==> src/rtl/loader_pkg.sv <==
// loader_pkg
//   Shared definitions for the host backdoor memory loader.
//   - ld_state_e : loader FSM state encoding (IDLE / LOAD / DONE)
//   - LD_DATA_W  : default word width, matches the SRAM backdoor data bus
//   - LD_ADDR_W  : default backdoor word-address width
package loader_pkg;

    typedef enum logic [1:0] {
        LD_IDLE = 2'd0,
        LD_LOAD = 2'd1,
        LD_DONE = 2'd2
    } ld_state_e;

    localparam int LD_DATA_W = 32;
    localparam int LD_ADDR_W = 10;

endpackage

==> src/rtl/sync_fifo.sv <==
// sync_fifo
//   Single-clock FIFO with a combinational head read. Pointers carry one
//   extra bit so that full and empty can be told apart when the index
//   bits are equal.
//
//   Parameters: DATA_W (entry width), DEPTH (entries, power of two, >= 2)
//   Ports:
//     clk      in   clock, rising edge
//     rst_n    in   synchronous active-low reset (flushes pointers)
//     push_i   in   write wdata_i at the tail (ignored while full)
//     wdata_i  in   DATA_W tail data
//     pop_i    in   drop the head entry (ignored while empty)
//     rdata_o  out  DATA_W head entry, valid while !empty_o
//     full_o   out  no free entry
//     empty_o  out  no valid entry
module sync_fifo #(
    parameter int DATA_W = 32,
    parameter int DEPTH  = 4
) (
    input  logic              clk,
    input  logic              rst_n,
    input  logic              push_i,
    input  logic [DATA_W-1:0] wdata_i,
    input  logic              pop_i,
    output logic [DATA_W-1:0] rdata_o,
    output logic              full_o,
    output logic              empty_o
);

    localparam int PW = $clog2(DEPTH);

    logic [DATA_W-1:0] mem_q [DEPTH];
    logic [PW:0]       wptr_q, rptr_q;
    logic              do_push, do_pop;

    assign do_push = push_i && !full_o;
    assign do_pop  = pop_i && !empty_o;

    // Full: index bits match but the lap bit differs.
    assign empty_o = (wptr_q == rptr_q);
    assign full_o  = (wptr_q[PW] != rptr_q[PW]) &&
                     (wptr_q[PW-1:0] == rptr_q[PW-1:0]);
    assign rdata_o = mem_q[rptr_q[PW-1:0]];

    always_ff @(posedge clk) begin
        if (!rst_n) begin
            wptr_q <= '0;
            rptr_q <= '0;
        end else begin
            if (do_push) wptr_q <= wptr_q + 1'b1;
            if (do_pop)  rptr_q <= rptr_q + 1'b1;
        end
    end

    // Storage needs no reset; contents are only visible behind valid pointers.
    always_ff @(posedge clk) begin
        if (do_push) mem_q[wptr_q[PW-1:0]] <= wdata_i;
    end

endmodule

==> src/rtl/host_mem_loader.sv <==
// host_mem_loader
//   Accepts a load command (base word address, word count) and a stream
//   of data words, buffers the words in a small FIFO and replays them as
//   single-cycle backdoor SRAM writes. Writes are only issued while the
//   accelerator reports idle, so the scratchpad is never touched during
//   computation; the input side keeps filling the FIFO meanwhile.
//
//   Parameters: DATA_W (word width), ADDR_W (word address width),
//               FIFO_DEPTH (buffer entries, power of two, >= 2)
//   Ports:
//     clk, rst_n       clock / synchronous active-low reset
//     cmd_valid/ready  command handshake, ready only in IDLE
//     cmd_base         first target word address
//     cmd_len          word count, 0 .. 2^ADDR_W
//     s_valid/ready    data beat handshake
//     s_data           data beat
//     acc_idle         accelerator idle, gates SRAM writes
//     host_mem_we      registered write strobe, one cycle per word
//     host_mem_addr    registered write address
//     host_mem_wdata   registered write data
//     busy             high while a command is in progress (LOAD, DONE)
//     done             one-cycle completion pulse
module host_mem_loader
    import loader_pkg::*;
#(
    parameter int DATA_W     = LD_DATA_W,
    parameter int ADDR_W     = LD_ADDR_W,
    parameter int FIFO_DEPTH = 4
) (
    input  logic              clk,
    input  logic              rst_n,
    input  logic              cmd_valid,
    output logic              cmd_ready,
    input  logic [ADDR_W-1:0] cmd_base,
    input  logic [ADDR_W:0]   cmd_len,
    input  logic              s_valid,
    output logic              s_ready,
    input  logic [DATA_W-1:0] s_data,
    input  logic              acc_idle,
    output logic              host_mem_we,
    output logic [ADDR_W-1:0] host_mem_addr,
    output logic [DATA_W-1:0] host_mem_wdata,
    output logic              busy,
    output logic              done
);

    ld_state_e         state_q;
    logic              cmd_ready_q, busy_q, done_q;

    // Counters: next write address, beats still to accept, words still to write.
    logic [ADDR_W-1:0] addr_q, addr_d;
    logic [ADDR_W:0]   acc_left_q, acc_left_d;
    logic [ADDR_W:0]   wr_left_q, wr_left_d;

    logic              we_q;
    logic [ADDR_W-1:0] waddr_q;
    logic [DATA_W-1:0] wdata_q;

    logic              fifo_full, fifo_empty;
    logic [DATA_W-1:0] fifo_head;
    logic              in_load, cmd_hs, push, pop;

    assign in_load = (state_q == LD_LOAD);
    assign cmd_hs  = cmd_valid && cmd_ready_q;

    // Never push while full, even if a pop frees a slot this same cycle:
    // keeps s_ready independent of acc_idle.
    assign s_ready = in_load && !fifo_full && (acc_left_q != '0);
    assign push    = s_valid && s_ready;
    assign pop     = in_load && !fifo_empty && acc_idle;

    sync_fifo #(
        .DATA_W (DATA_W),
        .DEPTH  (FIFO_DEPTH)
    ) u_fifo (
        .clk     (clk),
        .rst_n   (rst_n),
        .push_i  (push),
        .wdata_i (s_data),
        .pop_i   (pop),
        .rdata_o (fifo_head),
        .full_o  (fifo_full),
        .empty_o (fifo_empty)
    );

    // Control FSM; handshake/status outputs are registered alongside the state.
    always_ff @(posedge clk) begin
        if (!rst_n) begin
            state_q     <= LD_IDLE;
            cmd_ready_q <= 1'b1;
            busy_q      <= 1'b0;
            done_q      <= 1'b0;
        end else begin
            done_q <= 1'b0;
            unique case (state_q)
                LD_IDLE: begin
                    if (cmd_hs) begin
                        cmd_ready_q <= 1'b0;
                        busy_q      <= 1'b1;
                        if (cmd_len == '0) begin
                            state_q <= LD_DONE;
                            done_q  <= 1'b1;
                        end else begin
                            state_q <= LD_LOAD;
                        end
                    end
                end
                LD_LOAD: begin
                    // wr_left hits zero on the edge that launches the last
                    // write, so this fires after that write cycle has ended.
                    if (wr_left_q == '0) begin
                        state_q <= LD_DONE;
                        done_q  <= 1'b1;
                    end
                end
                LD_DONE: begin
                    state_q     <= LD_IDLE;
                    cmd_ready_q <= 1'b1;
                    busy_q      <= 1'b0;
                end
                default: begin
                    state_q     <= LD_IDLE;
                    cmd_ready_q <= 1'b1;
                    busy_q      <= 1'b0;
                end
            endcase
        end
    end

    always_comb begin
        addr_d     = addr_q;
        acc_left_d = acc_left_q;
        wr_left_d  = wr_left_q;
        if (cmd_hs) begin
            addr_d     = cmd_base;
            acc_left_d = cmd_len;
            wr_left_d  = cmd_len;
        end else begin
            if (push) acc_left_d = acc_left_q - 1'b1;
            if (pop) begin
                addr_d    = addr_q + 1'b1;     // wraps modulo 2^ADDR_W
                wr_left_d = wr_left_q - 1'b1;
            end
        end
    end

    always_ff @(posedge clk) begin
        if (!rst_n) begin
            addr_q     <= '0;
            acc_left_q <= '0;
            wr_left_q  <= '0;
            we_q       <= 1'b0;
            waddr_q    <= '0;
            wdata_q    <= '0;
        end else begin
            addr_q     <= addr_d;
            acc_left_q <= acc_left_d;
            wr_left_q  <= wr_left_d;
            we_q       <= pop;
            if (pop) begin
                waddr_q <= addr_q;
                wdata_q <= fifo_head;
            end
        end
    end

    assign cmd_ready      = cmd_ready_q;
    assign busy           = busy_q;
    assign done           = done_q;
    assign host_mem_we    = we_q;
    assign host_mem_addr  = waddr_q;
    assign host_mem_wdata = wdata_q;

endmodule

==> config.mk <==
export PLATFORM = ihp-sg13g2
export DESIGN_NAME = host_mem_loader
export DESIGN_NICKNAME = d
export VERILOG_FILES = /design/src/rtl/loader_pkg.sv /design/src/rtl/sync_fifo.sv /design/src/rtl/host_mem_loader.sv
export SDC_FILE = /design/constraint.sdc
export NUM_CORES = 1
export LEC_CHECK = 0
export BUFFER_PORTS_ARGS = -buffer_cell sg13g2_buf_4
export CORE_MARGIN = 20
export CORE_UTILIZATION = 63
export DETAILED_ROUTE_END_ITERATION = 10
export GPL_TIMING_DRIVEN = 0
export PLACE_DENSITY_LB_ADDON = 0.25
export SYNTH_ARGS = -nofsm -noshare
export SYNTH_HDL_FRONTEND = slang
export SYNTH_SLANG_ARGS = --single-unit
==> constraint.sdc <==
create_clock -name clk -period 2.5 [get_ports clk]
set_input_delay 0.125 -clock clk [delete_from_list [all_inputs] [get_ports clk]]
set_output_delay 0.125 -clock clk [all_outputs]
set_load 0.01 [all_outputs]
Yosys cells after proc, flatten, opt, wreduce, memory -nomap -nowiden:

Memory sizes are Yosys's and may differ from the RTL's. A register that Yosys moved wholly into a read port is not among the register bits.
Index checks and enable logic that the tools add are counted.

* bits of input ports: 58
* flip-flop bits (word level): 54
* output and inout port bits: 47
* memories: 1
* bits in writable memories: 128

* bitwise gates (word level): 1
* equal/unequal tests: 6
* mux-type cells: 20
* reduce and logical (&&, ||, !) cells: 20
* $add $sub $neg: 5

Memories
* u_fifo.mem_q: depth 4, bits a word 32, rd ports 1, clocked after memory_dff 1, write ports 1, RTL line sync_fifo.sv:32 `logic [DATA_W-1:0] mem_q [DEPTH];`

Operators with widths (number)
* $mux 11: 4
* $logic_not 11->1: 2
* $sub 11x1->11 const B: 2
* $mux 10: 2
* $reduce_bool 11->1: 1
* $add 10x1->10 const B: 1
* $logic_and 1x1->1: 9
* $mux 1: 7
* $add 3x1->3 const B: 2
* $mux 2: 3
* $pmux 1 s2: 3
* $pmux 2 s2: 1
* $reduce_and 2->1: 2
* $reduce_bool 2->1: 2
* $eq 3x3->1: 1
* $logic_not 1->1: 3
* $eq 2x1->1 const B: 1
* $eq 2x2->1: 1
* $logic_not 2->1: 1
* $ne 2x1->1 const B: 1
* $ne 2x2->1 const B: 1
* $ne 1x1->1: 1
* $not 1->1: 1

Logic depth before layout (Yosys ltp):

Gate-level depths: netlist of run 1.

* depth in word-level cells: 9
* depth in mapped cells: 10

Cells and area by module:

Synthesis of run 1 repeated with hierarchy kept, for this count alone.

* cells, all modules: 797
* area, all modules: 18289.1 µm²

Modules (own cells, without submodules)
* sync_fifo: times used 1, cells an instance 356, area each 10975.3 µm²
* host_mem_loader: times used 1, cells an instance 441, area each 7313.8 µm²

Worst setup path before layout of run 1:

No wires, ideal clock.

* path kind: register -> register
* from: register state_q[0]
* to: memory u_fifo.mem_q[2][10]
* setup time: 0.118 ns
* cell stages (with the launch flop): 10
* setup slack: 1.212 ns
* path buffers: 4
* arrival time: 1.170 ns
* required time: 2.382 ns
* cell sequence: dfrbpq_1 > nor2b_2 > and2_2 > buf_8 > and3_2 > buf_8 > nand3b_1 > buf_8 > buf_16 > mux2_1

* cells in the longest elaborated chain, start to end: 7

Ends and longest elaborated chain
* start: declaration: RTL line host_mem_loader.sv:47 `ld_state_e state_q;`
* start signal: assignment: RTL line host_mem_loader.sv:89 `state_q <= LD_IDLE;`
* start signal: assignment: RTL line host_mem_loader.sv:101 `state_q <= LD_DONE;`
* start signal: assignment: RTL line host_mem_loader.sv:104 `state_q <= LD_LOAD;`
* $eq 2x1->1: RTL line host_mem_loader.sv:63 `assign in_load = (state_q == LD_LOAD);`
* $logic_and 1x1->1 (2 in a row): RTL line host_mem_loader.sv:68 `assign s_ready = in_load && !fifo_full && (acc_left_q != '0);`
* $logic_and 1x1->1: RTL line host_mem_loader.sv:69 `assign push = s_valid && s_ready;`
* $logic_and 1x1->1: RTL line sync_fifo.sv:36 `assign do_push = push_i && !full_o;`
* $mux 1: RTL line sync_fifo.sv:57 `if (do_push) mem_q[wptr_q[PW-1:0]] <= wdata_i;`
* $mux 1 (not written as such): RTL line sync_fifo.sv:57
* end: declaration: RTL line sync_fifo.sv:32

Every way passes these cells.

Worst setup path in the final report of run 1:

* from: register u_fifo.rptr_q[0]
* to: register wdata_q[5], in the netlist host_mem_wdata[5], read port of u_fifo.mem_q

* cells in the longest elaborated chain, start to end: 4

Ends and longest elaborated chain
* start: declaration: RTL line sync_fifo.sv:33 `logic [PW:0] wptr_q, rptr_q;`
* start signal: assignment: RTL line sync_fifo.sv:51 `if (do_pop) rptr_q <= rptr_q + 1'b1;`
* $eq 3x3->1: RTL line sync_fifo.sv:40 `assign empty_o = (wptr_q == rptr_q);`
* $logic_not 1->1: RTL line host_mem_loader.sv:70 `assign pop = in_load && !fifo_empty && acc_idle;`
* $logic_and 1x1->1 (2 in a row): RTL line host_mem_loader.sv:70
* end: declaration: RTL line host_mem_loader.sv:57 `logic [DATA_W-1:0] wdata_q;`

Parallel ways exist; a longest one is shown, timed or not.
A chain may end at the register's enable or synchronous reset.

==> impl_results.html, run 1 <==
<table>
<tr><th>Metric</th><th>Value</th></tr>
<tr><th colspan="2">Run status</th></tr>
<tr><td>Result of the run</td><td>finished, final reports clean</td></tr>
<tr><th colspan="2">Worst setup path</th></tr>
<tr><td>Required arrival time at the worst endpoint</td><td>2.65 ns</td></tr>
<tr><td>Maximum fanout encountered on the critical timing path</td><td>8</td></tr>
<tr><td>Worst reg2reg path depth</td><td>13</td></tr>
<tr><td>Reg2reg start</td><td>u_fifo.rptr_q[0]$_SDFFE_PN0P_</td></tr>
<tr><td>Most used cell along the critical path</td><td>sg13g2_buf_1</td></tr>
<tr><td>Kind of launch point of the worst setup path</td><td>register</td></tr>
<tr><td>Kind of critical path</td><td>reg -&gt; reg</td></tr>
<tr><td>Ordered list of cells on the worst path</td><td>buf_8 -&gt; buf_1 -&gt; xnor2_1 -&gt; nand3b_1 -&gt; buf_1 -&gt; and2_1 -&gt; buf_2 -&gt; buf_8 -&gt; buf_1 -&gt; buf_2 -&gt; buf_1 -&gt; nand2_1 -&gt; a21oi_1</td></tr>
<tr><td>Cell at the slowest stage of the critical path</td><td>sg13g2_buf_1</td></tr>
<tr><td>Critical path capture point type</td><td>register</td></tr>
<tr><td>Data arrival time at the worst-slack endpoint</td><td>2.27 ns</td></tr>
<tr><td>Worst path max stage delay</td><td>0.28 ns</td></tr>
<tr><td>Beginning of the critical path</td><td>u_fifo.rptr_q[0]$_SDFFE_PN0P_</td></tr>
<tr><th colspan="2">STA</th></tr>
<tr><td>Number of pins with negative max-slew slack in the final report</td><td>0</td></tr>
<tr><td>Minimum period implied by the final worst setup slack</td><td>2.12 ns</td></tr>
<tr><td>Final setup viols</td><td>0</td></tr>
<tr><td>Maximum clock frequency</td><td>around 0.47 GHz</td></tr>
<tr><td>Worst slack on hold paths</td><td>0.0258 ns</td></tr>
<tr><td>Largest clock skew in the final design</td><td>0.0112 ns</td></tr>
<tr><td>Least-Margin Pin Slew</td><td>0.434 ns</td></tr>
<tr><td>Fraction of the cycle the final worst path needs</td><td>around 85%</td></tr>
<tr><td>Final total negative setup slack</td><td>0 ns</td></tr>
<tr><td>Number of failing hold endpoints at the final stage</td><td>0</td></tr>
<tr><td>Pins over their fanout limit</td><td>0</td></tr>
<tr><td>Worst-case headroom to the max-slew limit</td><td>slightly above 80%</td></tr>
<tr><td>RSZ-0062 raised after global routing</td><td>no</td></tr>
<tr><th colspan="2">GRT</th></tr>
<tr><td>Metal2 global-route usage</td><td>25.8%</td></tr>
<tr><td>Overall Global Routing Usage</td><td>about 10%</td></tr>
<tr><td>First-pass GRT wire length</td><td>51,300 um</td></tr>
<tr><td>Pin count of the biggest net entering global routing</td><td>9</td></tr>
<tr><td>Metal3 GRT Util</td><td>15.6%</td></tr>
<tr><td>Initial antenna violation count</td><td>0</td></tr>
<tr><td>Most Crowded Layer GR</td><td>Metal2</td></tr>
<tr><td>GR Overflow Total</td><td>0</td></tr>
<tr><td>Number of global-route vias before repair</td><td>approximately 7,000</td></tr>
<tr><td>GR Metal4 Demand/Resource</td><td>less than 1%</td></tr>
<tr><th colspan="2">Drt</th></tr>
<tr><td>Number of routed nets with antenna violations</td><td>0</td></tr>
<tr><td>Remaining design rule violation count</td><td>0</td></tr>
<tr><td>Final WL</td><td>33,500 um</td></tr>
<tr><td>First-iteration detailed-routing DRC count</td><td>312</td></tr>
<tr><td>Via density per instance</td><td>5.75</td></tr>
<tr><td>Detail-routed net length per standard cell</td><td>28.7 um</td></tr>
<tr><td>Router iterations before antenna repair</td><td>4</td></tr>
<tr><td>Total vias in the final route</td><td>6,700</td></tr>
<tr><th colspan="2">Final layout</th></tr>
<tr><td>Final std cell area, no fill</td><td>approximately 23,000 sq um</td></tr>
<tr><td>Area growth syn-to-layout</td><td>26.7%</td></tr>
<tr><td>Non-filler instance count after layout</td><td>between 1,000 and 1,500</td></tr>
<tr><td>Final Core Density</td><td>81.7%</td></tr>
<tr><td>Nets</td><td>1,224</td></tr>
<tr><td>Number of antenna cells inserted</td><td>0</td></tr>
<tr><td>Fraction of final layout cells sized beyond drive strength 1</td><td>15.2%</td></tr>
<tr><th colspan="2">Floorplan</th></tr>
<tr><td>Boundary pin count</td><td>105</td></tr>
<tr><td>Core box area</td><td>28,100 sq um</td></tr>
<tr><td>Well-Tap Cells</td><td>0</td></tr>
<tr><td>Initial cell density of the core</td><td>64.5%</td></tr>
<tr><td>Die boundary height</td><td>210 um</td></tr>
<tr><td>Die outline width</td><td>210 um</td></tr>
<tr><td>Count of standard-cell rows</td><td>44</td></tr>
<tr><td>Overall die area</td><td>around 44,000 sq um</td></tr>
<tr><th colspan="2">Power and ir drop</th></tr>
<tr><td>Static Leak</td><td>between 500 and 600 nW</td></tr>
<tr><td>Total power per unit cell area</td><td>396 nW/um^2</td></tr>
<tr><td>VDD IR-drop max</td><td>0.0107 V</td></tr>
<tr><th colspan="2">Placement</th></tr>
<tr><td>Gp weighted congestion</td><td>roughly 0.53</td></tr>
<tr><td>DP Wirelength</td><td>25,300 um</td></tr>
<tr><td>Number of input and output port buffers inserted</td><td>103</td></tr>
<tr><td>Placed Cells</td><td>roughly 1,100</td></tr>
<tr><td>Area after DPL</td><td>21,500 sq um</td></tr>
<tr><th colspan="2">Clock tree</th></tr>
<tr><td>Later-pin clock latency in the skew report</td><td>between 0.3 and 0.4 ns</td></tr>
<tr><td>CTS tree</td><td>built</td></tr>
<tr><td>Number of buffers on the longest clock path</td><td>3</td></tr>
<tr><td>CTS root buffer</td><td>sg13g2_buf_8</td></tr>
<tr><td>Reg clk slew, reported paths</td><td>0.03 ns</td></tr>
<tr><td>Clock buffer count from CTS</td><td>32</td></tr>
<tr><td>Sinks on the clock net</td><td>214</td></tr>
<tr><td>Number of post-CTS setup repair buffers</td><td>0</td></tr>
<tr><td>CTS HTree Levels</td><td>2</td></tr>
<tr><th colspan="2">Logic synthesis</th></tr>
<tr><td>Count of cell types in the netlist</td><td>32</td></tr>
<tr><td>Area of the mapped netlist</td><td>about 18,000 sq um</td></tr>
<tr><td>Library cell with the highest instance count after synthesis</td><td>sg13g2_dfrbpq_1</td></tr>
<tr><td>Synthesized area per cell</td><td>around 24 sq um</td></tr>
<tr><td>Number of flip-flops and latches in the synthesized netlist</td><td>214</td></tr>
<tr><td>Post-Syn Instances</td><td>766</td></tr>
<tr><td>Xor/xnor cell area share of the yosys netlist</td><td>2.80%</td></tr>
<tr><td>Prevailing post-synth register cell</td><td>sg13g2_dfrbpq_1</td></tr>
<tr><td>Fraction of the mapped netlist area in compound gates</td><td>5.24%</td></tr>
<tr><td>Biggest area consumer among synthesized cells</td><td>sg13g2_dfrbpq_1</td></tr>
<tr><td>Top cell types by occurrence after synthesis</td><td>sg13g2_dfrbpq_1, sg13g2_mux2_1, sg13g2_a21oi_1</td></tr>
<tr><td>Largest family of logic cells by synthesized area</td><td>multiplexers</td></tr>
<tr><td>Share of synthesized area spent on multiplexers</td><td>~20%</td></tr>
<tr><td>Cell types with the largest area share after synthesis</td><td>sg13g2_dfrbpq_1, sg13g2_mux2_1, sg13g2_mux4_1</td></tr>
<tr><td>Yosys warning count</td><td>1</td></tr>
<tr><td>Synthesized-area fraction occupied by and/or/nand/nor cells</td><td>9.24%</td></tr>
<tr><td>Share of synthesized area occupied by flip-flops and latches</td><td>57.9%</td></tr>
<tr><td>Share of the synthesized area in the top cell type</td><td>57.9%</td></tr>
<tr><th colspan="2">Worst hold path</th></tr>
<tr><td>Path category of the worst min-delay check</td><td>in -&gt; reg</td></tr>
<tr><td>Origin of the worst min-delay path</td><td>cmd_len[10]</td></tr>
<tr><td>Number of instances on the worst hold path</td><td>3</td></tr>
<tr><th colspan="2">Flow run</th></tr>
<tr><td>Max-cap violations</td><td>0</td></tr>
</table>
## per-stage QoR
| step | setup WS [ns] | total power [W] |
|---|---|---|
| finish | 0.381 | 0.00909 |
| global route | 0.213 | 0.00933 |
| CTS | 0.404 | 0.00909 |
| detailed placement | 0.448 | 0.00637 |
| global placement | 1.05 | 0.00632 |
| floorplan | 1.21 | 0.00611 |
## per-layer routing
layer	part of all wire (%)	wire, um	up-vias
Metal1	-	-	3533
Metal2	54	18100	3025
Metal3	43	14500	140
Metal4	2.5	838	2
Metal5	0.012	4	-
## sequential cells by signal, indices dropped and copies added (netlist names)
signal / flops
wr_left_q: 11
addr_q: 10
host_mem_we: 1
u_fifo.rptr_q: 3
done: 1
u_fifo.mem_q: 128
busy: 1
acc_left_q: 11
cmd_ready: 1
u_fifo.wptr_q: 3
host_mem_wdata: 32
host_mem_addr: 10
state_q: 2
## layout make-up
class                           instances  area (sq um)
Clock buffer                           33          1390
Fill cell                             944          5150
Timing Repair Buffer                  153          1890
Sequential cell                       214         10500
Tie cell                              214          1550
Multi-Input combinational cell        480          6670
Clock inverter                          1          7.26
Inverter                               11          59.9
Buffer                                 60           891
## cells in the final DEF, fill, tap and decap left out
cell	n
sg13g2_dfrbpq_1	214
sg13g2_tiehi	214
sg13g2_mux2_1	128
sg13g2_buf_4	106
sg13g2_a21oi_1	78
sg13g2_buf_1	72
sg13g2_nand2_1	46
sg13g2_nand2b_1	43
sg13g2_buf_16	34
sg13g2_mux4_1	32
sg13g2_o21ai_1	25
sg13g2_xor2_1	24
sg13g2_nand4_1	20
sg13g2_nor2_1	17
sg13g2_nand3_1	17
sg13g2_buf_8	16
sg13g2_buf_2	14
sg13g2_xnor2_1	11
sg13g2_inv_1	11
sg13g2_and2_1	8
sg13g2_nand3b_1	7
sg13g2_nor3_1	5
sg13g2_nor4_1	5
sg13g2_dlygate4sd3_1	4
sg13g2_and3_1	3
sg13g2_and4_1	3
sg13g2_nor4_2	2
sg13g2_nor2b_2	1
sg13g2_nor3_2	1
sg13g2_and2_2	1
sg13g2_and3_2	1
sg13g2_or4_1	1
sg13g2_a221oi_1	1
sg13g2_inv_2	1
## worst max-delay path, delay by kind of cell (launching register included)
| family | cells | cell delay, ns |
|---|---|---|
| buf+inv | 8 | 1.24 |
| simple gates | 3 | 0.28 |
| flops | 1 | 0.18 |
| xor+xnor | 1 | 0.15 |
| compound gates | 1 | 0.13 |
## power by group
group          internal [W]  switching (W)
Clock               0.00177       0.000956
Sequential          0.00529       0.000183
Combinational      0.000562       0.000324
## kinds of logic after synthesis
logic type | Yosys count
muxes | 160
and+or+nand+nor | 181
AOI/OAI and AO/OA | 104
DFF | 214
other | 1
buffers and inverters | 71
xor gates and xnor gates | 35
## path summary, 6_finish.rpt
check | slack [ns] | end
setup / recovery | 0.38 | host_mem_wdata[5]$_SDFFE_PN0P_
hold / removal | 0.03 | acc_left_q[10]$_SDFFE_PN0P_
setup reg to reg | 0.38 | host_mem_wdata[5]$_SDFFE_PN0P_
hold reg to reg | 0.31 | host_mem_wdata[18]$_SDFFE_PN0P_
## what timing repair did
| item | 4_1_cts | 5_1_grt |
|---|---|---|
| hold buffers | 0 | 4 |
| resized for setup | 0 | 0 |
| endpoints found under the hold margin | 0 | 4 |
Note: power is estimated with default switching activity, not from simulation.
==> inputs of run 2 (changes only) <==
--- a/config.mk
+++ b/config.mk
@@ -7,7 +7,7 @@
 export LEC_CHECK = 0
 export BUFFER_PORTS_ARGS = -buffer_cell sg13g2_buf_4
 export CORE_MARGIN = 20
-export CORE_UTILIZATION = 63
+export CORE_UTILIZATION = 58
 export DETAILED_ROUTE_END_ITERATION = 10
 export GPL_TIMING_DRIVEN = 0
 export PLACE_DENSITY_LB_ADDON = 0.25
==> constraint.sdc (replaced) <==
create_clock -name clk -period 2.1 [get_ports clk]
set_input_delay 0.105 -clock clk [delete_from_list [all_inputs] [get_ports clk]]
set_output_delay 0.105 -clock clk [all_outputs]
set_load 0.01 [all_outputs]
==> impl_results.html, run 2 (synthesized netlist as in run 1, its figures left out) <==
<table>
<tr><th>Metric</th><th>Value</th></tr>
<tr><th colspan="2">Clock tree</th></tr>
<tr><td>Sinks on the clock net</td><td>214 (unchanged)</td></tr>
<tr><td>Reg clk slew, reported paths</td><td>0.03 ns (about the same)</td></tr>
<tr><td>Number of post-CTS setup repair buffers</td><td>0 (unchanged)</td></tr>
<tr><td>CTS root buffer</td><td>sg13g2_buf_8</td></tr>
<tr><td>CTS tree</td><td>built</td></tr>
<tr><td>CTS HTree Levels</td><td>2 (unchanged)</td></tr>
<tr><td>Number of buffers on the longest clock path</td><td>3 (unchanged)</td></tr>
<tr><td>Later-pin clock latency in the skew report</td><td>0.30 ns (about the same)</td></tr>
<tr><td>Clock buffer count from CTS</td><td>32 (unchanged)</td></tr>
<tr><th colspan="2">Drt</th></tr>
<tr><td>Via density per instance</td><td>5.53 (-3.7%)</td></tr>
<tr><td>Remaining design rule violation count</td><td>0 (unchanged)</td></tr>
<tr><td>Detail-routed net length per standard cell</td><td>27.4 um (-4.6%)</td></tr>
<tr><td>Total vias in the final route</td><td>6,615 (-1.3%)</td></tr>
<tr><td>First-iteration detailed-routing DRC count</td><td>378 (+21%)</td></tr>
<tr><td>Final WL</td><td>32,800 um (-2.1%)</td></tr>
<tr><td>Number of routed nets with antenna violations</td><td>0 (unchanged)</td></tr>
<tr><td>Router iterations before antenna repair</td><td>6 (+2)</td></tr>
<tr><th colspan="2">Power and ir drop</th></tr>
<tr><td>Fraction of power spent switching nets</td><td>15.9% (-0.22 points)</td></tr>
<tr><td>Static Leak</td><td>638 nW (+24%)</td></tr>
<tr><td>Sequential share of power</td><td>60.1% (-0.2 points)</td></tr>
<tr><td>Switching component of the power</td><td>0.00172 W (+17%)</td></tr>
<tr><td>Clock network power share</td><td>29.9% (about the same)</td></tr>
<tr><td>Relative contribution of combinational cells to total power</td><td>10.0% (+0.2 points)</td></tr>
<tr><td>Internal power of the cells</td><td>0.00910 W (+19%)</td></tr>
<tr><td>Total power per unit cell area</td><td>462 nW/um^2 (+17%)</td></tr>
<tr><td>VDD IR-drop max</td><td>0.00428 V (-60%)</td></tr>
<tr><th colspan="2">Worst setup path</th></tr>
<tr><td>Beginning of the critical path</td><td>state_q[0]$_SDFFE_PN0P_</td></tr>
<tr><td>Kind of critical path</td><td>reg -&gt; reg</td></tr>
<tr><td>Crit path to</td><td>host_mem_wdata[8]$_SDFFE_PN0P_</td></tr>
<tr><td>Data arrival time at the worst-slack endpoint</td><td>2.06 ns (-0.21 ns)</td></tr>
<tr><td>Maximum fanout encountered on the critical timing path</td><td>8 (unchanged)</td></tr>
<tr><td>Required arrival time at the worst endpoint</td><td>2.26 ns (-0.39 ns)</td></tr>
<tr><td>Reg2reg start</td><td>state_q[0]$_SDFFE_PN0P_</td></tr>
<tr><td>Kind of launch point of the worst setup path</td><td>register</td></tr>
<tr><td>Setup slack of the worst register-to-register path</td><td>0.20 ns (-0.18 ns)</td></tr>
<tr><td>Worst reg2reg path depth</td><td>12 (-1)</td></tr>
<tr><td>Destination of the worst register-to-register timing path</td><td>host_mem_wdata[8]$_SDFFE_PN0P_</td></tr>
<tr><td>Critical path capture point type</td><td>register</td></tr>
<tr><th colspan="2">Flow run</th></tr>
<tr><td>Max-cap violations</td><td>0 (unchanged)</td></tr>
<tr><th colspan="2">Placement</th></tr>
<tr><td>DP Wirelength</td><td>25,400 um (+0.53%)</td></tr>
<tr><td>Placed Cells</td><td>1,128 (unchanged)</td></tr>
<tr><td>Post-Place Worst Slack</td><td>0.0202 ns (-0.428 ns)</td></tr>
<tr><td>Gp weighted congestion</td><td>0.528 (+0.15%)</td></tr>
<tr><td>Number of input and output port buffers inserted</td><td>103 (unchanged)</td></tr>
<tr><th colspan="2">STA</th></tr>
<tr><td>Worst-case headroom to the max-slew limit</td><td>81.9% (-0.80 points)</td></tr>
<tr><td>Number of failing hold endpoints at the final stage</td><td>0 (unchanged)</td></tr>
<tr><td>Largest clock skew in the final design</td><td>0.00960 ns (-0.00165 ns)</td></tr>
<tr><td>Pins over their fanout limit</td><td>0 (unchanged)</td></tr>
<tr><td>Number of pins with negative max-slew slack in the final report</td><td>0 (unchanged)</td></tr>
<tr><td>Minimum period implied by the final worst setup slack</td><td>1.90 ns (-0.224 ns)</td></tr>
<tr><td>Final setup viols</td><td>0 (unchanged)</td></tr>
<tr><td>RSZ-0062 raised after global routing</td><td>no</td></tr>
<tr><td>Fraction of the cycle the final worst path needs</td><td>90.2% (+5.5 points)</td></tr>
<tr><td>Post-route worst setup slack</td><td>0.205 ns (-0.176 ns)</td></tr>
<tr><td>Final total negative setup slack</td><td>0 ns (unchanged)</td></tr>
<tr><td>Maximum clock frequency</td><td>0.528 GHz (+12%)</td></tr>
<tr><td>Least-Margin Pin Slew</td><td>0.454 ns (+0.0202 ns)</td></tr>
<tr><th colspan="2">Final layout</th></tr>
<tr><td>Nets</td><td>1,254 (+2.5%)</td></tr>
<tr><td>Non-filler instance count after layout</td><td>1,196 (+2.6%)</td></tr>
<tr><td>Area growth syn-to-layout</td><td>29.4%</td></tr>
<tr><td>Sequential Area</td><td>10,500 sq um (unchanged)</td></tr>
<tr><td>Area of the multi-input gates</td><td>6670 sq um (unchanged)</td></tr>
<tr><td>Largest register FFs</td><td>128 (unchanged)</td></tr>
<tr><td>Most frequent cells in the layout</td><td>sg13g2_dfrbpq_1, sg13g2_tiehi, sg13g2_mux2_1</td></tr>
<tr><td>Fraction of final layout cells sized beyond drive strength 1</td><td>15.1% (-0.13 points)</td></tr>
<tr><td>Number of antenna cells inserted</td><td>0 (unchanged)</td></tr>
<tr><td>Number of fillers in the final layout</td><td>1,194 (+26%)</td></tr>
<tr><th colspan="2">Floorplan</th></tr>
<tr><td>Count of standard-cell rows</td><td>46 (+4.5%)</td></tr>
<tr><td>Initial cell density of the core</td><td>59.1% (-5.3 points)</td></tr>
<tr><td>Overall die area</td><td>47,000 sq um (+7.0%)</td></tr>
<tr><td>Well-Tap Cells</td><td>0 (unchanged)</td></tr>
<tr><td>Boundary pin count</td><td>105 (unchanged)</td></tr>
<tr><td>Core box area</td><td>30,600 sq um (+9.0%)</td></tr>
<tr><td>Die outline width</td><td>217 um (+3.4%)</td></tr>
<tr><td>Die boundary height</td><td>217 um (+3.4%)</td></tr>
<tr><th colspan="2">GRT</th></tr>
<tr><td>Initial antenna violation count</td><td>0 (unchanged)</td></tr>
<tr><td>GR Overflow Total</td><td>0 (unchanged)</td></tr>
<tr><td>First-pass GRT wire length</td><td>50,900 um (-0.77%)</td></tr>
<tr><td>Number of global-route vias before repair</td><td>7,132 (+2.1%)</td></tr>
<tr><td>Overall Global Routing Usage</td><td>9.23% (-0.84 points)</td></tr>
<tr><td>Pin count of the biggest net entering global routing</td><td>9 (unchanged)</td></tr>
<tr><th colspan="2">Worst hold path</th></tr>
<tr><td>Path category of the worst min-delay check</td><td>in -&gt; reg</td></tr>
<tr><th colspan="2">Run status</th></tr>
<tr><td>Result of the run</td><td>finished, final reports clean</td></tr>
</table>
-- run 2: cell types whose count changed in the layout (fill, tap and decap cells not counted), sizes merged --
cell         delta
dlygate4sd3    +30
-- run 2: layout make-up --
type	instances	area share (%)
buffer	60	3.80
clock buffer	33	5.92
clock inverter	1	0.0310
inverter	11	0.255
multi-input combinational	480	28.5
sequential	214	44.7
tie	214	6.62
timing repair buffer	183	10.2
-- run 2: worst min path at each step --
stage                                     from                              end  slack, ns  cells past startpoint
5_1_grt                              s_data[9]     u_fifo.mem_q[3][9]$_DFFE_PP_      0.002                      2
4_1_cts                            cmd_base[7]           addr_q[7]$_SDFFE_PN0P_     0.0006                      3
6_report                             s_data[9]     u_fifo.mem_q[3][9]$_DFFE_PP_       0.02                      2
3_3_place_gp   host_mem_wdata[21]$_SDFFE_PN0P_  host_mem_wdata[21]$_SDFFE_PN0P_       0.30                      2
3_5_place_dp    host_mem_wdata[4]$_SDFFE_PN0P_   host_mem_wdata[4]$_SDFFE_PN0P_       0.30                      2
2_1_floorplan                        cmd_valid      acc_left_q[10]$_SDFFE_PN0P_       0.22                      2
-- run 2: critical path: stages, from the launching register on --
cell and delay (ns):
sg13g2_dfrbpq_1 0.22, sg13g2_nor2b_2 0.17, sg13g2_and2_1 0.12, sg13g2_buf_2 0.09, sg13g2_buf_1 0.18, sg13g2_and2_1 0.13, sg13g2_buf_2 0.11, sg13g2_buf_8 0.09
sg13g2_buf_2 0.14, sg13g2_buf_2 0.13, sg13g2_buf_1 0.18, sg13g2_nand2_1 0.11, sg13g2_a21oi_1 0.09
-- run 2: routing by layer --
layer | vias to the layer above | track usage, % | wire [um] | share of wire (%)
Metal5 | - | 0 | 7 | 0.021
Metal4 | 3 | 0 | 662 | 2.0
Metal3 | 88 | 14.4 | 14200 | 43
Metal2 | 2937 | 23.5 | 17900 | 55
Metal1 | 3587 | - | - | -
-- run 2: repair_timing --
action                                  CTS  global route
hold buffers                             31             3
endpoints found under the hold margin    78             3
endpoints found under the setup margin    2            11
gates resized for setup                   1             2
-- run 2: through the flow --
stage / hold slack, ns / area (sq um) / power [W] / util [%]
global route: 0.00200 / 23400 / 0.0111 / 76.5
detailed placement: 0.299 / 21500 / 0.00758 / 70.2
floorplan: 0.223 / 19700 / 0.00728 / -
finish: 0.0219 / 23400 / 0.0108 / 76.5
CTS: 0.000618 / 23400 / 0.0108 / 76.4
global placement: 0.296 / 21200 / 0.00752 / 69.1
-- run 2: power groups by stage --
stage	Combinational (W)	Clock [W]	Sequential, W
after floorplan	0.000792	0	0.00649
after detailed placement	0.00102	0	0.00656
after global placement	0.000981	0	0.00654
after global routing	0.00117	0.00340	0.00655
final	0.00108	0.00323	0.00651
after CTS	0.00107	0.00326	0.00651
==> inputs of run 3 (changes only) <==
--- a/config.mk
+++ b/config.mk
@@ -6,8 +6,10 @@
 export NUM_CORES = 1
 export LEC_CHECK = 0
 export BUFFER_PORTS_ARGS = -buffer_cell sg13g2_buf_4
+export CAP_MARGIN = 10
 export CORE_MARGIN = 20
 export CORE_UTILIZATION = 58
+export CTS_BUF_LIST = sg13g2_buf_16
 export DETAILED_ROUTE_END_ITERATION = 10
 export GPL_TIMING_DRIVEN = 0
 export PLACE_DENSITY_LB_ADDON = 0.25
==> constraint.sdc (replaced) <==
create_clock -name clk -period 2.1 [get_ports clk]
set_input_delay 0.21 -clock clk [delete_from_list [all_inputs] [get_ports clk]]
set_output_delay 0.21 -clock clk [all_outputs]
set_load 0.01 [all_outputs]
==> impl_results.html, run 3 (synthesized netlist as in run 1, its figures left out) <==
<table>
<tr><th>Metric</th><th>Value</th></tr>
<tr><th colspan="2">Worst setup path</th></tr>
<tr><td>Data arrival time at the worst-slack endpoint</td><td>2.01 ns (-0.05 ns)</td></tr>
<tr><td>Ordered list of cells on the worst path</td><td>nor2b_2 -&gt; and2_1 -&gt; buf_2 -&gt; buf_1 -&gt; and2_1 -&gt; buf_2 -&gt; buf_8 -&gt; buf_2 -&gt; buf_2 -&gt; buf_1 -&gt; nand2_1 -&gt; a21oi_1</td></tr>
<tr><td>Cell at the slowest stage of the critical path</td><td>sg13g2_dfrbpq_1</td></tr>
<tr><td>Critical path capture point type</td><td>register</td></tr>
<tr><td>Number of buffers and inverters on the critical path</td><td>7 (unchanged)</td></tr>
<tr><td>Kind of critical path</td><td>reg -&gt; reg</td></tr>
<tr><td>Most used cell along the critical path</td><td>sg13g2_buf_2</td></tr>
<tr><td>Worst path max stage delay</td><td>0.22 ns (about the same)</td></tr>
<tr><td>Critical path's top delay family</td><td>buffers and inverters</td></tr>
<tr><td>Required arrival time at the worst endpoint</td><td>2.21 ns (-0.05 ns)</td></tr>
<tr><td>Maximum fanout encountered on the critical timing path</td><td>8 (unchanged)</td></tr>
<tr><td>Kind of launch point of the worst setup path</td><td>register</td></tr>
<tr><th colspan="2">Floorplan</th></tr>
<tr><td>Boundary pin count</td><td>105 (unchanged)</td></tr>
<tr><td>Core box area</td><td>30,600 sq um (unchanged)</td></tr>
<tr><td>Well-Tap Cells</td><td>0 (unchanged)</td></tr>
<tr><td>Die outline width</td><td>217 um (unchanged)</td></tr>
<tr><td>Count of standard-cell rows</td><td>46 (unchanged)</td></tr>
<tr><td>Die boundary height</td><td>217 um (unchanged)</td></tr>
<tr><td>Overall die area</td><td>47,000 sq um (unchanged)</td></tr>
<tr><td>Initial cell density of the core</td><td>59.1% (unchanged)</td></tr>
<tr><th colspan="2">Final layout</th></tr>
<tr><td>Area growth syn-to-layout</td><td>27.0%</td></tr>
<tr><td>Most frequent cells in the layout</td><td>sg13g2_dfrbpq_1, sg13g2_tiehi, sg13g2_mux2_1</td></tr>
<tr><td>Final std cell area, no fill</td><td>23,000 sq um (-1.9%)</td></tr>
<tr><td>Number of fillers in the final layout</td><td>1,231 (+3.1%)</td></tr>
<tr><td>Number of antenna cells inserted</td><td>0 (unchanged)</td></tr>
<tr><td>Largest register FFs</td><td>128 (unchanged)</td></tr>
<tr><td>Nets</td><td>1,220 (-2.7%)</td></tr>
<tr><td>Sequential Area</td><td>10,500 sq um (unchanged)</td></tr>
<tr><td>Area of the multi-input gates</td><td>6670 sq um (unchanged)</td></tr>
<tr><td>Fraction of final layout cells sized beyond drive strength 1</td><td>15.5% (+0.44 points)</td></tr>
<tr><th colspan="2">Drt</th></tr>
<tr><td>Metal3 WL post-DR</td><td>14,200 um (about the same)</td></tr>
<tr><td>Final WL</td><td>32,400 um (-1.1%)</td></tr>
<tr><td>Number of routed nets with antenna violations</td><td>0 (unchanged)</td></tr>
<tr><td>Remaining design rule violation count</td><td>0 (unchanged)</td></tr>
<tr><td>Sum of Metal4 wire segment lengths after detailed routing</td><td>333 um (-50%)</td></tr>
<tr><td>Total vias in the final route</td><td>6,450 (-2.5%)</td></tr>
<tr><td>Router iterations before antenna repair</td><td>4 (-2)</td></tr>
<tr><td>First-iteration detailed-routing DRC count</td><td>341 (-9.8%)</td></tr>
<tr><td>Via density per instance</td><td>5.55 (+0.36%)</td></tr>
<tr><td>Detail-routed net length per standard cell</td><td>27.9 um (+1.8%)</td></tr>
<tr><td>Metal2 Wirelength</td><td>17,900 um (-0.10%)</td></tr>
<tr><th colspan="2">Run status</th></tr>
<tr><td>Result of the run</td><td>finished, final reports clean</td></tr>
<tr><th colspan="2">Flow run</th></tr>
<tr><td>Max-cap violations</td><td>0 (unchanged)</td></tr>
<tr><th colspan="2">STA</th></tr>
<tr><td>Final setup viols</td><td>0 (unchanged)</td></tr>
<tr><td>Minimum period implied by the final worst setup slack</td><td>1.90 ns (+0.00777 ns)</td></tr>
<tr><td>Worst-case headroom to the max-slew limit</td><td>81.9% (about the same)</td></tr>
<tr><td>Number of failing hold endpoints at the final stage</td><td>0 (unchanged)</td></tr>
<tr><td>Number of pins with negative max-slew slack in the final report</td><td>0 (unchanged)</td></tr>
<tr><td>Maximum clock frequency</td><td>0.526 GHz (-0.41%)</td></tr>
<tr><td>Fraction of the cycle the final worst path needs</td><td>90.6% (+0.37 points)</td></tr>
<tr><td>Pins over their fanout limit</td><td>0 (unchanged)</td></tr>
<tr><td>RSZ-0062 raised after global routing</td><td>no</td></tr>
<tr><td>Least-Margin Pin Slew</td><td>0.453 ns (-0.000368 ns)</td></tr>
<tr><td>Largest clock skew in the final design</td><td>0.00918 ns (-0.000419 ns)</td></tr>
<tr><td>Final total negative setup slack</td><td>0 ns (unchanged)</td></tr>
<tr><th colspan="2">GRT</th></tr>
<tr><td>Metal2 global-route usage</td><td>23.1% (-0.37 points)</td></tr>
<tr><td>First-pass GRT wire length</td><td>50,500 um (-0.96%)</td></tr>
<tr><td>GR Overflow Total</td><td>0 (unchanged)</td></tr>
<tr><td>Overall Global Routing Usage</td><td>9.15% (-0.082 points)</td></tr>
<tr><td>Number of global-route vias before repair</td><td>7,018 (-1.6%)</td></tr>
<tr><td>Pin count of the biggest net entering global routing</td><td>9 (unchanged)</td></tr>
<tr><td>Most Crowded Layer GR</td><td>Metal2</td></tr>
<tr><td>Initial antenna violation count</td><td>0 (unchanged)</td></tr>
<tr><td>Metal3 GRT Util</td><td>14.4% (unchanged)</td></tr>
<tr><td>GR Metal4 Demand/Resource</td><td>0% (unchanged)</td></tr>
<tr><th colspan="2">Clock tree</th></tr>
<tr><td>CTS root buffer</td><td>sg13g2_buf_16</td></tr>
<tr><td>Number of buffers on the longest clock path</td><td>3 (unchanged)</td></tr>
<tr><td>CTS tree</td><td>built</td></tr>
<tr><td>Later-pin clock latency in the skew report</td><td>0.25 ns (-0.05 ns)</td></tr>
<tr><td>Clock buffer count from CTS</td><td>32 (unchanged)</td></tr>
<tr><td>Sinks on the clock net</td><td>214 (unchanged)</td></tr>
<tr><td>Hold bufs inserted after CTS</td><td>0 (-100%)</td></tr>
<tr><td>Reg clk slew, reported paths</td><td>0.02 ns (about the same)</td></tr>
<tr><td>CTS HTree Levels</td><td>2 (unchanged)</td></tr>
<tr><th colspan="2">Placement</th></tr>
<tr><td>DP Wirelength</td><td>25,400 um (unchanged)</td></tr>
<tr><td>Gp weighted congestion</td><td>0.528 (unchanged)</td></tr>
<tr><td>Area after DPL</td><td>21,500 sq um (unchanged)</td></tr>
<tr><td>Number of input and output port buffers inserted</td><td>103 (unchanged)</td></tr>
<tr><th colspan="2">Power and ir drop</th></tr>
<tr><td>Static Leak</td><td>655 nW (+2.6%)</td></tr>
<tr><td>Total power per unit cell area</td><td>479 nW/um^2 (+3.7%)</td></tr>
<tr><td>VDD IR-drop max</td><td>0.00504 V (+18%)</td></tr>
<tr><th colspan="2">Worst hold path</th></tr>
<tr><td>Path category of the worst min-delay check</td><td>in -&gt; reg</td></tr>
</table>
-- run 3: path summary, 6_finish.rpt --
path                                                       from                               to  slack (ns)  cells past startpoint
worst max register to register          state_q[0]$_SDFFE_PN0P_   host_mem_wdata[8]$_SDFFE_PN0P_        0.20                     12
worst min register to register  host_mem_wdata[25]$_SDFFE_PN0P_  host_mem_wdata[25]$_SDFFE_PN0P_        0.30                      2
worst max-delay path                    state_q[0]$_SDFFE_PN0P_   host_mem_wdata[8]$_SDFFE_PN0P_        0.20                     12
worst min-delay path                                 s_data[27]    u_fifo.mem_q[1][27]$_DFFE_PP_        0.17                      2
-- run 3: layout make-up --
cell class,count,area share (%)
multi-input combinational,480,29.0
clock buffer,33,6.51
sequential,214,45.6
timing repair buffer,149,7.98
inverter,11,0.260
tie,214,6.75
buffer,60,3.87
clock inverter,1,0.0316
-- run 3: metal layers --
metal   share of wire, %  vias up
Metal3                44       44
Metal1                 -     3518
Metal2                55     2888
Metal4               1.0        0
Metal5                 0        -
-- run 3: power by group --
part / internal (W) / total (W) / switching (W)
Combinational: 0.000665 / 0.00104 / 0.000374
Sequential: 0.00630 / 0.00651 / 0.000208
Clock: 0.00229 / 0.00345 / 0.00116
Total: 0.00926 / 0.0110 / 0.00175
-- run 3: repair_timing --
item / CTS / global route
setup endpoints to repair: 1 / 9
resized for setup: 1 / 2
endpoints found under the hold margin: 0 / 0
setup buffers: 0 / 0
-- run 3: through the flow --
| step | setup WS [ns] | util (%) | power (W) | std cells | hold WS (ns) |
|---|---|---|---|---|---|
| after global placement | 0.649 | 69.1 | 0.00752 | 1082 | 0.296 |
| after detailed placement | 0.0202 | 70.2 | 0.00758 | 1128 | 0.299 |
| after floorplan | 0.812 | - | 0.00728 | 979 | 0.281 |
| final | 0.197 | 75.1 | 0.0110 | 1162 | 0.167 |
| after CTS | 0.0837 | 75.1 | 0.0110 | 1162 | 0.141 |
| after global routing | 0.0918 | 75.1 | 0.0113 | 1162 | 0.143 |
